[config.mk]
export PLATFORM = asap7
export DESIGN_NAME = multicycle_control_fsm
export DESIGN_NICKNAME = d
export VERILOG_FILES = /design/src/rtl/multicycle_control_fsm.sv
export SDC_FILE = /design/constraint.sdc
export NUM_CORES = 1
export LEC_CHECK = 0
export ABC_AREA = 1
export BUFFER_PORTS_ARGS = -buffer_cell BUFx2_ASAP7_75t_R
export CORE_MARGIN = 1
export CORE_UTILIZATION = 50
export CORNER = BC
export DETAILED_ROUTE_END_ITERATION = 8
export PLACE_DENSITY = 0.81
export SLEW_MARGIN = 20
export SYNTH_ARGS = -nofsm -noshare
export SYNTH_HDL_FRONTEND = slang
export SYNTH_SLANG_ARGS = --single-unit
[constraint.sdc]
# times in ps, capacitances in fF
create_clock -name clk -period 250 [get_ports clk]
set_clock_uncertainty 10 [all_clocks]
set_input_delay 50 -clock clk [delete_from_list [all_inputs] [get_ports clk]]
set_output_delay 50 -clock clk [all_outputs]
set_load 0.5 [all_outputs]
[src/rtl/multicycle_control_fsm.sv]
// multicycle_control_fsm
//   Control FSM for the multicycle datapath. It sequences fetch, decode,
//   execute, memory and writeback one state per cycle, and drives every
//   datapath control line from the current state together with the opcode,
//   the ALU zero flag and the memory-ready handshake. It stalls in FETCH,
//   MEMRD and MEMWR until mem_ready is high, counts retired instructions,
//   and parks in HALT until reset.
// Ports
//   clk          rising-edge clock
//   reset        asynchronous active-low reset; all outputs are forced to 0 while low
//   opcode       IR[31:26], valid from DECODE onward
//   alu_zero     ALU zero flag for the current cycle
//   mem_ready    memory access completes this cycle
//   PCWrite .. RegDst   single-bit datapath controls
//   PCSource     00 ALU result, 01 ALUOut, 10 jump target
//   ALUSrcB      00 regB, 01 const 1, 10 sign-ext imm, 11 zero-ext imm
//   ALUOp        ALU function (0000 ADD, 0001 SUB)
//   halted       high while in HALT
//   illegal_op   one-cycle pulse when DECODE sees an illegal opcode
//   instr_count  retired instruction count, wraps at 2^CNT_W
module multicycle_control_fsm #(
    parameter int OP_W    = 6,
    parameter int ALUOP_W = 4,
    parameter int CNT_W   = 32
) (
    input  logic               clk,
    input  logic               reset,
    input  logic [OP_W-1:0]    opcode,
    input  logic               alu_zero,
    input  logic               mem_ready,
    output logic               PCWrite,
    output logic               PCWriteCond,
    output logic               IorD,
    output logic               MemRead,
    output logic               MemWrite,
    output logic               IRWrite,
    output logic               MemtoReg,
    output logic               ALUSrcA,
    output logic               RegWrite,
    output logic               RegDst,
    output logic [1:0]         PCSource,
    output logic [1:0]         ALUSrcB,
    output logic [ALUOP_W-1:0] ALUOp,
    output logic               halted,
    output logic               illegal_op,
    output logic [CNT_W-1:0]   instr_count
);

    typedef enum logic [3:0] {
        S_FETCH,
        S_DECODE,
        S_EXEC,
        S_WBALU,
        S_MEMADDR,
        S_MEMRD,
        S_WBMEM,
        S_MEMWR,
        S_BRANCH,
        S_JUMP,
        S_HALT
    } state_t;

    localparam logic [ALUOP_W-1:0] ALU_ADD = '0;
    localparam logic [ALUOP_W-1:0] ALU_SUB = ALUOP_W'(1);

    state_t           state_q, state_d;
    logic [CNT_W-1:0] count_q, count_d;
    logic             retire;

    // Opcode class decode
    logic [5:0] op;
    logic       is_ralu, is_isext, is_izext, is_alu;
    logic       is_lw, is_sw, is_beq, is_bne, is_j, is_halt, is_illegal;

    assign op         = opcode[5:0];
    assign is_ralu    = (op[5:4] == 2'b00);
    assign is_isext   = (op[5:4] == 2'b01);
    assign is_izext   = (op[5:4] == 2'b10);
    assign is_alu     = is_ralu | is_isext | is_izext;
    assign is_lw      = (op == 6'b110000);
    assign is_sw      = (op == 6'b110001);
    assign is_beq     = (op == 6'b110010);
    assign is_bne     = (op == 6'b110011);
    assign is_j       = (op == 6'b110100);
    assign is_halt    = (op == 6'b111111);
    assign is_illegal = ~(is_alu | is_lw | is_sw | is_beq | is_bne | is_j | is_halt);

    // Next state and retire detection
    always_comb begin
        state_d = state_q;
        retire  = 1'b0;
        case (state_q)
            S_FETCH:   if (mem_ready) state_d = S_DECODE;
            S_DECODE: begin
                if (is_alu)              state_d = S_EXEC;
                else if (is_lw || is_sw) state_d = S_MEMADDR;
                else if (is_beq || is_bne) state_d = S_BRANCH;
                else if (is_j)           state_d = S_JUMP;
                else if (is_halt)        state_d = S_HALT;
                else                     state_d = S_FETCH;
            end
            S_EXEC:    state_d = S_WBALU;
            S_WBALU: begin
                state_d = S_FETCH;
                retire  = 1'b1;
            end
            S_MEMADDR: state_d = is_lw ? S_MEMRD : S_MEMWR;
            S_MEMRD:   if (mem_ready) state_d = S_WBMEM;
            S_WBMEM: begin
                state_d = S_FETCH;
                retire  = 1'b1;
            end
            S_MEMWR: begin
                if (mem_ready) begin
                    state_d = S_FETCH;
                    retire  = 1'b1;
                end
            end
            S_BRANCH, S_JUMP: begin
                state_d = S_FETCH;
                retire  = 1'b1;
            end
            S_HALT:    state_d = S_HALT;
            default:   state_d = S_FETCH;
        endcase
        count_d = count_q + CNT_W'(retire);
    end

    always_ff @(posedge clk or negedge reset) begin
        if (!reset) begin
            state_q <= S_FETCH;
            count_q <= '0;
        end else begin
            state_q <= state_d;
            count_q <= count_d;
        end
    end

    // Control outputs: decoded from state plus live inputs, and gated by
    // reset so they drop the instant reset goes low without waiting for a clock.
    always_comb begin
        PCWrite     = 1'b0;
        PCWriteCond = 1'b0;
        IorD        = 1'b0;
        MemRead     = 1'b0;
        MemWrite    = 1'b0;
        IRWrite     = 1'b0;
        MemtoReg    = 1'b0;
        ALUSrcA     = 1'b0;
        RegWrite    = 1'b0;
        RegDst      = 1'b0;
        PCSource    = 2'b00;
        ALUSrcB     = 2'b00;
        ALUOp       = ALU_ADD;
        halted      = 1'b0;
        illegal_op  = 1'b0;
        if (reset) begin
            case (state_q)
                S_FETCH: begin
                    MemRead = 1'b1;
                    ALUSrcB = 2'b01;
                    IRWrite = mem_ready;
                    PCWrite = mem_ready;
                end
                S_DECODE: begin
                    ALUSrcB    = 2'b10;
                    illegal_op = is_illegal;
                end
                S_EXEC: begin
                    ALUSrcA = 1'b1;
                    ALUSrcB = is_ralu ? 2'b00 : (is_isext ? 2'b10 : 2'b11);
                    ALUOp   = ALUOP_W'(op[3:0]);
                end
                S_WBALU:   RegWrite = 1'b1;
                S_MEMADDR: begin
                    ALUSrcA = 1'b1;
                    ALUSrcB = 2'b10;
                end
                S_MEMRD: begin
                    MemRead = 1'b1;
                    IorD    = 1'b1;
                end
                S_WBMEM: begin
                    RegWrite = 1'b1;
                    MemtoReg = 1'b1;
                end
                S_MEMWR: begin
                    IorD     = 1'b1;
                    MemWrite = 1'b1;
                end
                S_BRANCH: begin
                    ALUSrcA     = 1'b1;
                    ALUSrcB     = 2'b00;
                    ALUOp       = ALU_SUB;
                    PCSource    = 2'b01;
                    PCWriteCond = is_beq ? alu_zero : ~alu_zero;
                end
                S_JUMP: begin
                    PCWrite  = 1'b1;
                    PCSource = 2'b10;
                end
                S_HALT:    halted = 1'b1;
                default: ;
            endcase
        end
    end

    assign instr_count = count_q;

endmodule
# --- After elaboration in Yosys (flattened, before gate mapping) ---
# Index checks and enable logic that the tools add are counted.
op_classes:
  n_addsub: 1
  eq_ne: 21
  muxes: 43
  bitwise: 10
  n_reduce_logical: 11
op_table:
  columns: ["cell", "count"]
  rows:
  - ["== test 6 bit (second input constant)", 6]
  - ["2-to-1 mux 4 bit", 9]
  - ["adder 32 x 1 -> 32 bit", 1]
  - ["one-hot mux 4 bit (7 select lines)", 1]
  - ["2-to-1 mux 1 bit", 24]
  - ["== test 4 x 3 -> 1 bit (second input constant)", 4]
  - ["== test 4 bit (second input constant)", 3]
  - ["== test 4 x 2 -> 1 bit (second input constant)", 2]
  - ["2-to-1 mux 2 bit", 4]
  - ["bitwise OR 1 bit", 8]
  - ["one-hot mux 4 bit (2 select lines)", 1]
  - ["OR reduction 2 bit", 4]
  - ["inequality test 2 bit (second input constant)", 3]
  - ["one-hot mux 2 bit (3 select lines)", 1]
  - ["== test 4 x 1 -> 1 bit (second input constant)", 1]
  - ["zero test 4 bit", 1]
  - ["one-hot mux 1 bit (2 select lines)", 2]
  - ["one-hot mux 2 bit (2 select lines)", 1]
  - ["OR reduction 4 bit", 1]
  - ["AND reduction 3 bit", 1]
  - ["OR reduction 3 bit", 1]
  - ["== test 2 x 1 -> 1 bit (second input constant)", 1]
  - ["== test 2 bit (second input constant)", 1]
  - ["zero test 2 bit", 1]
  - ["other kinds (2)", 4]
word_totals:
  reg_bits: 36
  word_cells: 88

# --- Longest topological paths before layout ---
# Gate-level depths: netlist of run 1.
depth:
  depth_word: 12
  mapped_depth: 11

# --- Worst setup path before layout of run 1 ---
# Ideal clock, no wire load.
synth_timing:
  path_type: "register -> register"
  from: "reg state_q[3]"
  to: "reg count_q[14] (netlist: instr_count[14])"
  arrival_ps: 219.0
  required_time_ps: 225.3
  path_slack_ps: 6.3
  stages_incl_launch_ff: 9
  path_buffers: 0
  path_cell_list: "DFFASRHQNx1 INVx2 NOR2x1 NAND2x2 NAND3x1 OAI21x1 NOR3x2 NAND2x1 XOR2x2"
synth_via:
  elab_chain_cells: 4
  word_cells_on_any_way: 8
  classes_between: "add/sub (1); eq/ne (5); mux (1); reduce/logical (1)"
synth_lines:
  columns: ["element", "line", "rtl"]
  rows:
  - ["start: declaration", "66", "state_t state_q, state_d;"]
  - ["start signal: assignment", "134", "state_q <= state_d;"]
  - ["== test 4 bit, or another cell as far along", "92", "case (state_q)"]
  - ["OR reduction 4 bit (no source line)", null, null]
  - ["one-hot mux 1 bit (2 select lines) *", "92", null]
  - ["adder 32 x 1 -> 32 bit *", "126", "count_d = count_q + CNT_W'(retire);"]
  - ["net count_d[14]", "67", "logic [CNT_W-1:0] count_q, count_d;"]
  - ["end signal: assignment", "135", "count_q <= count_d;"]
  - ["end: declaration", "67", null]
# The timed path passes the listed nets; every way through them passes the cells marked *.
# A chain may end at the register's enable or synchronous reset.

# --- Final worst setup path of run 1 ---
layout_timing:
  from: "reg state_q[0]"
  to: "out ALUSrcA"
layout_via:
  elab_chain_cells: 4
  word_cells_on_any_way: 6
  classes_between: "eq/ne (3); mux (2); reduce/logical (1)"
layout_lines:
  columns: ["element", "line", "rtl"]
  rows:
  - ["== test 4 bit, or another cell as far along", "158", "case (state_q)"]
  - ["OR reduction 3 bit (no source line) *", null, null]
  - ["2-to-1 mux 1 bit *", "158", null]
  - ["2-to-1 mux 1 bit *", "157", "if (reset) begin"]
  - ["end: declaration", "38", "output logic ALUSrcA,"]
# Every way passes the cells marked *; elsewhere a longest branch is shown, timed or not.

==> results of run 1 <==
state kept, by name (all words and copies together), names as in the netlist:
| register | flops |
|---|---|
| state_q | 4 |
| instr_count | 32 |
repair_timing:
item,4_1_cts,5_1_grt
setup buffers,9,3
cloned,0,0
setup endpoints to repair,18,18
pin swaps,2,2
resized for setup,6,5
hold endpoints to repair,0,0
worst paths after layout:
path | cells after the start | end | slack, ps | start
max reg2reg | 8 | instr_count[15]$_DFF_PN0_ | 1 | state_q[2]$_DFFE_PN0P_
max | 7 | ALUSrcA | -2 | state_q[0]$_DFFE_PN0P_
min in group clk | 4 | state_q[2]$_DFFE_PN0P_ | 27 | opcode[1]
max in group asynchronous | 2 | instr_count[20]$_DFF_PN0_ | 178 | reset
min | 2 | state_q[1]$_DFFE_PN0P_ | 27 | reset
min reg2reg | 1 | instr_count[31]$_DFF_PN0_ | 32 | instr_count[31]$_DFF_PN0_
routing by layer:
layer  vias up  GRT usage (%)
M5           0           2.30
M6           0              0
M4          50           2.36
M1        1064              -
M2        1555           17.8
M7           -              0
M3         207           17.5
worst max-delay path, delay by kind of cell (launching register included):
kind / cells / cell delay [ps]
AOI/OAI and AO/OA: 2 / 35
buffers and inverters: 3 / 37
and+or+nand+nor: 2 / 31
DFF: 1 / 50
layout make-up:
class	instances	area, um^2
fill	371	24.3
multi-input combinational	181	21.0
sequential	36	13.6
timing repair buffer	81	6.47
inverter	49	2.25
tap	62	1.81
tie	37	1.62
clock buffer	6	0.598
clock inverter	2	0.160
kinds of logic (layout without fill, tap and decap cells):
logic type,count (synthesis),count (layout),synth area share [%]
other,2,37,0.235
XOR/XNOR,25,25,11.0
AO/OA/AOI/OAI,31,31,9.57
flip-flops,36,36,36.7
buffers and inverters,55,138,7.69
AND/OR/NAND/NOR,125,125,34.8
synth_stat cells:
| master | instances | area share, % |
|---|---|---|
| NOR3x1 | 2 | 0.86 |
| DFFASRHQNx1 | 36 | 37 |
| AO21x1 | 8 | 1.9 |
| AOI21x1 | 8 | 2.5 |
| AND3x1 | 34 | 8.0 |
| NAND3x1 | 16 | 6.9 |
| AOI22x1 | 3 | 1.2 |
| TIEHIx1 | 1 | 0.12 |
| BUFx2 | 3 | 0.59 |
| INVx5 | 1 | 0.27 |
| NAND2x1 | 12 | 2.8 |
| AO32x1 | 1 | 0.31 |
| INVx1 | 46 | 5.4 |
| OA21x2 | 5 | 1.4 |
| OAI21x1 | 2 | 0.63 |
| NAND2x2 | 1 | 0.39 |
| AO22x1 | 1 | 0.35 |
| TIELOx1 | 1 | 0.12 |
| OR4x1 | 1 | 0.27 |
| AND4x1 | 8 | 2.2 |
| NOR2x1 | 31 | 7.3 |
| AOI221x1 | 1 | 0.55 |
| INVx2 | 2 | 0.31 |
| OA211x2 | 1 | 0.31 |
| XOR2x2 | 19 | 8.2 |
| NOR3x2 | 2 | 1.6 |
| AND5x1 | 1 | 0.31 |
| XOR2x1 | 6 | 2.8 |
| NOR2x2 | 1 | 0.39 |
| AOI211x1 | 1 | 0.47 |
| BUFx6f | 2 | 0.78 |
| AND2x2 | 16 | 3.8 |
| BUFx4f | 1 | 0.31 |
through the flow:
| step | worst slack [ps] | area (um^2) | cells | total power (W) |
|---|---|---|---|---|
| finish | -2.05 | 47.5 | 454 | 0.000870 |
| global route | -8.36 | 47.5 | 454 | 0.000898 |
| CTS | 0.178 | 47.0 | 451 | 0.000846 |
| detailed placement | -2.33 | 45.1 | 434 | 0.000656 |
| global placement | 1.20 | 45.1 | 434 | 0.000653 |
| floorplan | 6.30 | 38.7 | 309 | 0.000575 |
power groups by stage:
stage	Sequential [W]	Clock [W]	Combinational [W]
floorplan	0.000247	0	0.000328
global placement	0.000261	0	0.000393
detailed placement	0.000261	0	0.000395
CTS	0.000246	0.000138	0.000461
global route	0.000248	0.000144	0.000505
finish	0.000246	0.000138	0.000486
==> impl_metrics.tcl, run 1 <==
set metrics [dict create \
    power.switching_w 0.000360 \
    final_common_cell "BUFx2" \
    p_leak_nw 28.6 \
    vdd_drop_max_uv 4900 \
    insertion_delay_ps 40 \
    period_share_pct 101 \
    critPathMaxFanout 5 \
    port_buffers 60 \
    cts_hold_buf 0 \
    clock_sinks 36 \
    synth_area_um2 37.2 \
    comb_power_share_pct 55.8 \
    hpwl_um 603 \
    first_iter_violations 48 \
    ios 62 \
    wl_per_cell_um 1.67 \
    cts.clk_slew.worst_paths_ps 25 \
    drive_gt1_share_pct 35.7 \
    crit_arrival_ps 192 \
    ctsLongestPathBuffers 2 \
    worstSetupPathType "register to output port" \
    fmax_mhz 3970 \
    whs_ps 26.6 \
    slew_violations 0 \
    die_h_um 10.6 \
    cts_root_buf "BUFx2" \
    yosysSeqAreaShare_pct 36.7 \
    slew_headroom_pct 81.1 \
    row_count 31 \
    switching_share_pct 41.4 \
    status "complete, but fails checks" \
    ant_nets 0 \
    final_cell_mix "BUFx2, INVx1, DFFASRHQNx1, TIEHIx1, AND3x1" \
    setup_tns_ps -5.23 \
    grt_util_all_layers_pct 8.24 \
    yosys_register_bits 36 \
    avgViaCountPerCell 6.33 \
    clock_power_share_pct 15.8 \
    cp-start-kind "register" \
    grt_start_max_net_pins 20 \
    die_w_um 10.6 \
    drt-m2-wl_um 259 \
    postSynthCellCount 274 \
    first_pass_iters 3 \
    design.die.area_um2 113 \
    finalWirelength_um 760 \
    worst_slack_ps -2.05 \
    rsz0062_at_grt "yes" \
    crit_chain "BUFx6f > INVx5 > NOR2x2 > AND2x4 > AO21x1 > AO21x1 > BUFx3" \
    intPower_w 0.000510 \
    p_seq_share_pct 28.3 \
    cts_tree "built" \
    first_global_vias 2655 \
    final_util_pct 66.2 \
    avgSynthCellArea_um2 0.136 \
    cp-end-kind "output port" \
    core_um2 71.9 \
    drc 0 \
    nets 401 \
    dr.max_layer_used "M5" \
    wl_m4_um 70 \
    setup_viol 4 \
    initial_core_util_pct 51.7 \
    worst_path_max_delay_cell "DFFASRHQNx1" \
    violations "negative setup slack" \
    powerDensity_nw_per_um2 18300 \
    htree_levels 2 \
    synth_warnings 1 \
    grt_pass1_wl_um 1200 \
    cts_made_buffers 5 \
    cp_data_required_time_ps 190 \
    cp_common_cell "AO21x1" \
    synthDistinctLibCells 33 \
    timing.final.crit_period_ps 252 \
    maxCapViolations 0 \
    cp_slowest_stage_delay_ps 50 \
    hold_viol 0 \
    gp_congestion 0.589 \
    tightestPinTransition_ps 60.5 \
    area_growth_pct 27.9 \
    min_path_type "input pin to async pin" \
    dr_wl_m3_um 398 \
    grt_overflow 0 \
    diodes 0 \
    dr_total_vias 2876 \
]
No activity file was read; power rests on OpenSTA's default activity.
==> run 2: changes to the inputs <==
==> constraint.sdc (replaced) <==
# times in ps, capacitances in fF
create_clock -name clk -period 250 [get_ports clk]
set_clock_uncertainty 10 [all_clocks]
set_input_delay 12.5 -clock clk [delete_from_list [all_inputs] [get_ports clk]]
set_output_delay 12.5 -clock clk [all_outputs]
set_load 0.5 [all_outputs]
==> run 2 against run 1 <==
Effect of this change:
- the flow now finishes without violations
- sequential cell count unchanged
- die area is the same
- sequential share of layout area increased by 0.43 points
- via count fell by 3.8%
- count of clock-buffer cells in the layout unchanged
- combinational power is 11% lower
- worst setup slack better by 13 ps
- wire length fell by 3.6%
- sequential power grew 2%
- hold slack worse by 19 ps
- global-route usage fell by 0.17 points
- critical path type is now register to register
==> impl_metrics.tcl, run 2 (synthesis results as in run 1) <==
set metrics [dict create \
    initial_core_util_pct 51.7 \
    hold_viol 0 \
    fmax_mhz 4180 \
    port_buffers 60 \
    core_um2 71.9 \
    slew_headroom_pct 84.9 \
    diodes 0 \
    critPathMaxFanout 6 \
    die_w_um 10.6 \
    cp-end-kind "register" \
    maxCapViolations 0 \
    cts_made_buffers 5 \
    worstSetupPathType "register to register" \
    nets 399 \
    status "finished, final reports clean" \
    htree_levels 2 \
    wl_per_cell_um 1.62 \
    cp_data_required_time_ps 266 \
    grt_util_all_layers_pct 8.07 \
    cts.clk_slew.worst_paths_ps 29 \
    clock_sinks 36 \
    vdd_drop_max_uv 5290 \
    fill_cells 391 \
    grtUsagem4_pct 2.47 \
    powerDensity_nw_per_um2 17600 \
    row_count 31 \
    grt-busiest-layer "M2" \
    slew_violations 0 \
    first_iter_violations 32 \
    cts_tree "built" \
    use_m3_pct 16.6 \
    grt_overflow 0 \
    avgViaCountPerCell 6.12 \
    final_common_cell "BUFx2" \
    gp_congestion 0.601 \
    worst_slack_ps 10.5 \
    period_share_pct 95.8 \
    tightestPinTransition_ps 48.3 \
    drive_gt1_share_pct 34.9 \
    final_cell_mix "BUFx2, INVx1, DFFASRHQNx1, TIEHIx1, AND3x1" \
    area_growth_pct 26.0 \
    dr_total_vias 2766 \
    use_m2_pct 17.9 \
    insertion_delay_ps 40 \
    drc 0 \
    rsz0062_at_grt "no" \
    first_global_vias 2591 \
    setup_viol 0 \
    die_h_um 10.6 \
    worstHoldPathCells 4 \
    timing.final.crit_period_ps 240 \
    r2r_cells 10 \
    ctsLongestPathBuffers 2 \
    finalWirelength_um 733 \
    largest_reg_flops 32 \
    design.die.area_um2 113 \
    place_ws_ps -8.20 \
    ios 62 \
    p_leak_nw 27.7 \
    cp-start-kind "register" \
    grt_pass1_wl_um 1180 \
    ant_nets 0 \
    hpwl_um 589 \
    min_path_type "input pin to register" \
    cts_root_buf "BUFx2" \
    first_pass_iters 3 \
    setup_tns_ps 0 \
    grt_start_max_net_pins 20 \
    crit_arrival_ps 256 \
]
-- run 2: cell count changes in the layout (fill, tap and decap cells not counted), sizes merged --
| cell | before | now |
|---|---|---|
| BUF | 87 | 85 |
-- run 2: what timing repair did --
item / in CTS / in global routing
setup buffers: 3 / 2
pin swaps: 2 / 0
resized for setup: 0 / 1
cloned: 0 / 0
hold buffers: 9 / 0
endpoints found under the hold margin: 26 / 0
endpoints found under the setup margin: 16 / 5
-- run 2: stage by stage --
stage	power (W)	instances	hold slack, ps	instance area [um^2]	utilization (%)
floorplan	0.000575	309	-14.4	38.7	-
detailed placement	0.000648	430	7.38	44.7	62.2
global placement	0.000645	430	7.55	44.7	62.2
finish	0.000824	452	7.16	46.8	65.2
CTS	0.000811	450	6.50	46.6	64.8
global route	0.000854	452	6.57	46.8	65.2
-- run 2: area by class of cell --
cell class                 count  area [um^2]  share of cell area, %
multi-input combinational    181         20.6                   44.1
sequential                    36         13.6                   29.1
timing repair buffer          79         6.14                   13.1
inverter                      49         2.23                   4.76
tap                           62         1.81                   3.86
tie                           37         1.62                   3.45
clock buffer                   6        0.598                   1.28
clock inverter                 2        0.160                  0.342
-- run 2: final timing paths --
check / from / slack [ps] / to
max in group asynchronous: reset / 192 / instr_count[4]$_DFF_PN0_
min reg2reg: instr_count[30]$_DFF_PN0_ / 32 / instr_count[30]$_DFF_PN0_
min in group asynchronous: reset / 9 / instr_count[0]$_DFF_PN0_
max reg2reg: state_q[3]$_DFFE_PN0P_ / 10 / instr_count[15]$_DFF_PN0_
max: state_q[3]$_DFFE_PN0P_ / 10 / instr_count[15]$_DFF_PN0_
min: opcode[3] / 7 / state_q[3]$_DFFE_PN0P_
-- run 2: critical path, stage by stage, from the launching register on --
cell	delay, ps
DFFASRHQNx1	56
INVx2	19
NOR2x2	17
NAND2x2	15
NAND3x1	9
OAI21x1	12
BUFx6f	18
NOR3x2	14
BUFx6f	17
NAND2x1	8
XOR2x2	26
-- run 2: metal layers --
metal | vias to the layer above | share of wire [%] | wire length, um
M2 | 1510 | 37 | 269
M1 | 1060 | - | -
M3 | 150 | 50 | 370
M5 | 0 | 4.9 | 36
M7 | - | 0 | 0
M4 | 46 | 7.6 | 56
M6 | 0 | 0 | 0
-- run 2: report_power, final --
group	switching (W)	total, W	internal (W)
clock	0.0000787	0.000138	0.0000589
sequential	0.0000341	0.000252	0.000218
combinational	0.000235	0.000434	0.000199
total	0.000348	0.000824	0.000476
==> run 3: changes to the inputs <==
- GPL_TIMING_DRIVEN: unset -> 0
==> run 3 against run 2 <==
Effect of this change:
- non-clock buffer count is 3 lower
- global-route usage up 0.18 points
- cell count decreased by 0.66%
- design area is 0.34% lower
- critical path depth increased by 1
- maximum frequency is 1.8% higher
- total power fell by 2.6%
==> impl_metrics.tcl, run 3 (synthesis results as in run 1) <==
set metrics [dict create \
    status "finished, final reports clean" \
    initial_core_util_pct 51.7 \
    final_cell_mix "BUFx2, INVx1, DFFASRHQNx1, TIEHIx1, AND3x1" \
    design.die.area_um2 113 \
    tightestPinTransition_ps 81.0 \
    area_growth_pct 25.6 \
    timing.final.crit_period_ps 235 \
    min_path_type "input pin to register" \
    largest_reg_flops 32 \
    drc 0 \
    cts_tree "built" \
    p_leak_nw 27.5 \
    first_global_vias 2642 \
    slew_violations 0 \
    diodes 0 \
    setup_viol 0 \
    die_h_um 10.6 \
    core_um2 71.9 \
    worstHoldStart "opcode[5]" \
    nets 396 \
    worstHoldPathCells 5 \
    r2r_cells 11 \
    first_pass_iters 3 \
    worstSetupPathType "register to register" \
    avgViaCountPerCell 6.18 \
    whs_ps 1.28 \
    cts_made_buffers 5 \
    rsz0062_at_grt "no" \
    vdd_drop_max_uv 4530 \
    clock_sinks 36 \
    gp_congestion 0.574 \
    final_util_pct 65.0 \
    hold_end "state_q[1]$_DFFE_PN0P_" \
    period_share_pct 94.1 \
    cp_data_required_time_ps 267 \
    die_w_um 10.6 \
    crit_arrival_ps 253 \
    insertion_delay_ps 39 \
    powerDensity_nw_per_um2 17200 \
    grt_util_all_layers_pct 8.26 \
    htree_levels 2 \
    power_w 0.000802 \
    cts_root_buf "BUFx2" \
    cp-start-kind "register" \
    cts.clk_slew.worst_paths_ps 24 \
    setup_tns_ps 0 \
    final_common_cell "BUFx2" \
    fmax_mhz 4250 \
    reg2reg_to "instr_count[15]$_DFF_PN0_" \
    hold_viol 0 \
    maxCapViolations 0 \
    row_count 31 \
    grt_overflow 0 \
    slew_headroom_pct 74.7 \
    first_iter_violations 31 \
    rr_startpoint "state_q[0]$_DFFE_PN0P_" \
    ctsLongestPathBuffers 2 \
    dr_total_vias 2773 \
    hpwl_um 569 \
    ant_nets 0 \
    drive_gt1_share_pct 34.4 \
    ios 62 \
    grt_pass1_wl_um 1200 \
    finalWirelength_um 727 \
    r2r_slack_ps 15 \
    cp-end-kind "register" \
    wl_per_cell_um 1.62 \
    grt_start_max_net_pins 26 \
    port_buffers 60 \
    critPathMaxFanout 8 \
]
## run 3: worst max path at each step
stage / endpoint / slack, ps / start / cells past startpoint
after global placement: instr_count[15]$_DFF_PN0_ / -11 / state_q[3]$_DFFE_PN0P_ / 8
final: instr_count[15]$_DFF_PN0_ / 15 / state_q[0]$_DFFE_PN0P_ / 11
after detailed placement: instr_count[15]$_DFF_PN0_ / -12 / state_q[3]$_DFFE_PN0P_ / 8
after global routing: instr_count[15]$_DFF_PN0_ / 6 / state_q[0]$_DFFE_PN0P_ / 11
after floorplan: instr_count[14]$_DFF_PN0_ / 6 / state_q[3]$_DFFE_PN0P_ / 8
after CTS: instr_count[15]$_DFF_PN0_ / 10 / state_q[3]$_DFFE_PN0P_ / 10
## run 3: layer usage
layer	GRT usage (%)	up-vias	wire, um
M1	-	1055	-
M2	17.7	1506	255
M3	16.9	164	376
M4	2.58	48	57
M5	3.02	0	38
M6	0	0	0
M7	0	-	0
## run 3: area by class of cell
cell class | count | area, um^2
fillers | 404 | 25.2
multi-input cells | 181 | 20.6
flip-flops and latches | 36 | 13.6
repair buffers | 70 | 5.32
inverters | 49 | 2.23
well taps | 62 | 1.81
tie cells | 37 | 1.62
clock buffers | 7 | 0.714
plain buffers | 6 | 0.627
clock inverters | 1 | 0.0729
## run 3: timing repair
item / CTS / global route
pin swaps: 2 / 0
hold buffers: 7 / 0
endpoints found under the hold margin: 39 / 0
endpoints found under the setup margin: 16 / 1
resized for setup: 0 / 1
setup buffers: 3 / 0
## run 3: stage by stage
| step | setup slack, ps | instance area (um^2) | instances |
|---|---|---|---|
| 2_1_floorplan | 6.30 | 38.7 | 309 |
| 3_3_place_gp | -11.5 | 44.9 | 431 |
| 3_5_place_dp | -11.7 | 44.9 | 431 |
| 4_1_cts | 9.74 | 46.6 | 449 |
| 5_1_grt | 6.39 | 46.7 | 449 |
| 6_report | 14.7 | 46.7 | 449 |
## run 3: worst max-delay path: stages, from the launching register on
cell and delay [ps]:
DFFASRHQNx1 46, BUFx6f 19, INVx5 8, NOR2x2 15, NAND2x2 13, NAND3x1 9
OAI21x1 12, BUFx6f 18, NOR3x2 15, BUFx6f 18, NAND2x1 9, XOR2x2 26
## run 3: where the power goes
group	total (W)	internal, W	switching, W
Combinational	0.000420	0.000184	0.000235
Sequential	0.000243	0.000218	0.0000250
Clock	0.000139	0.0000650	0.0000744
Total	0.000802	0.000467	0.000335
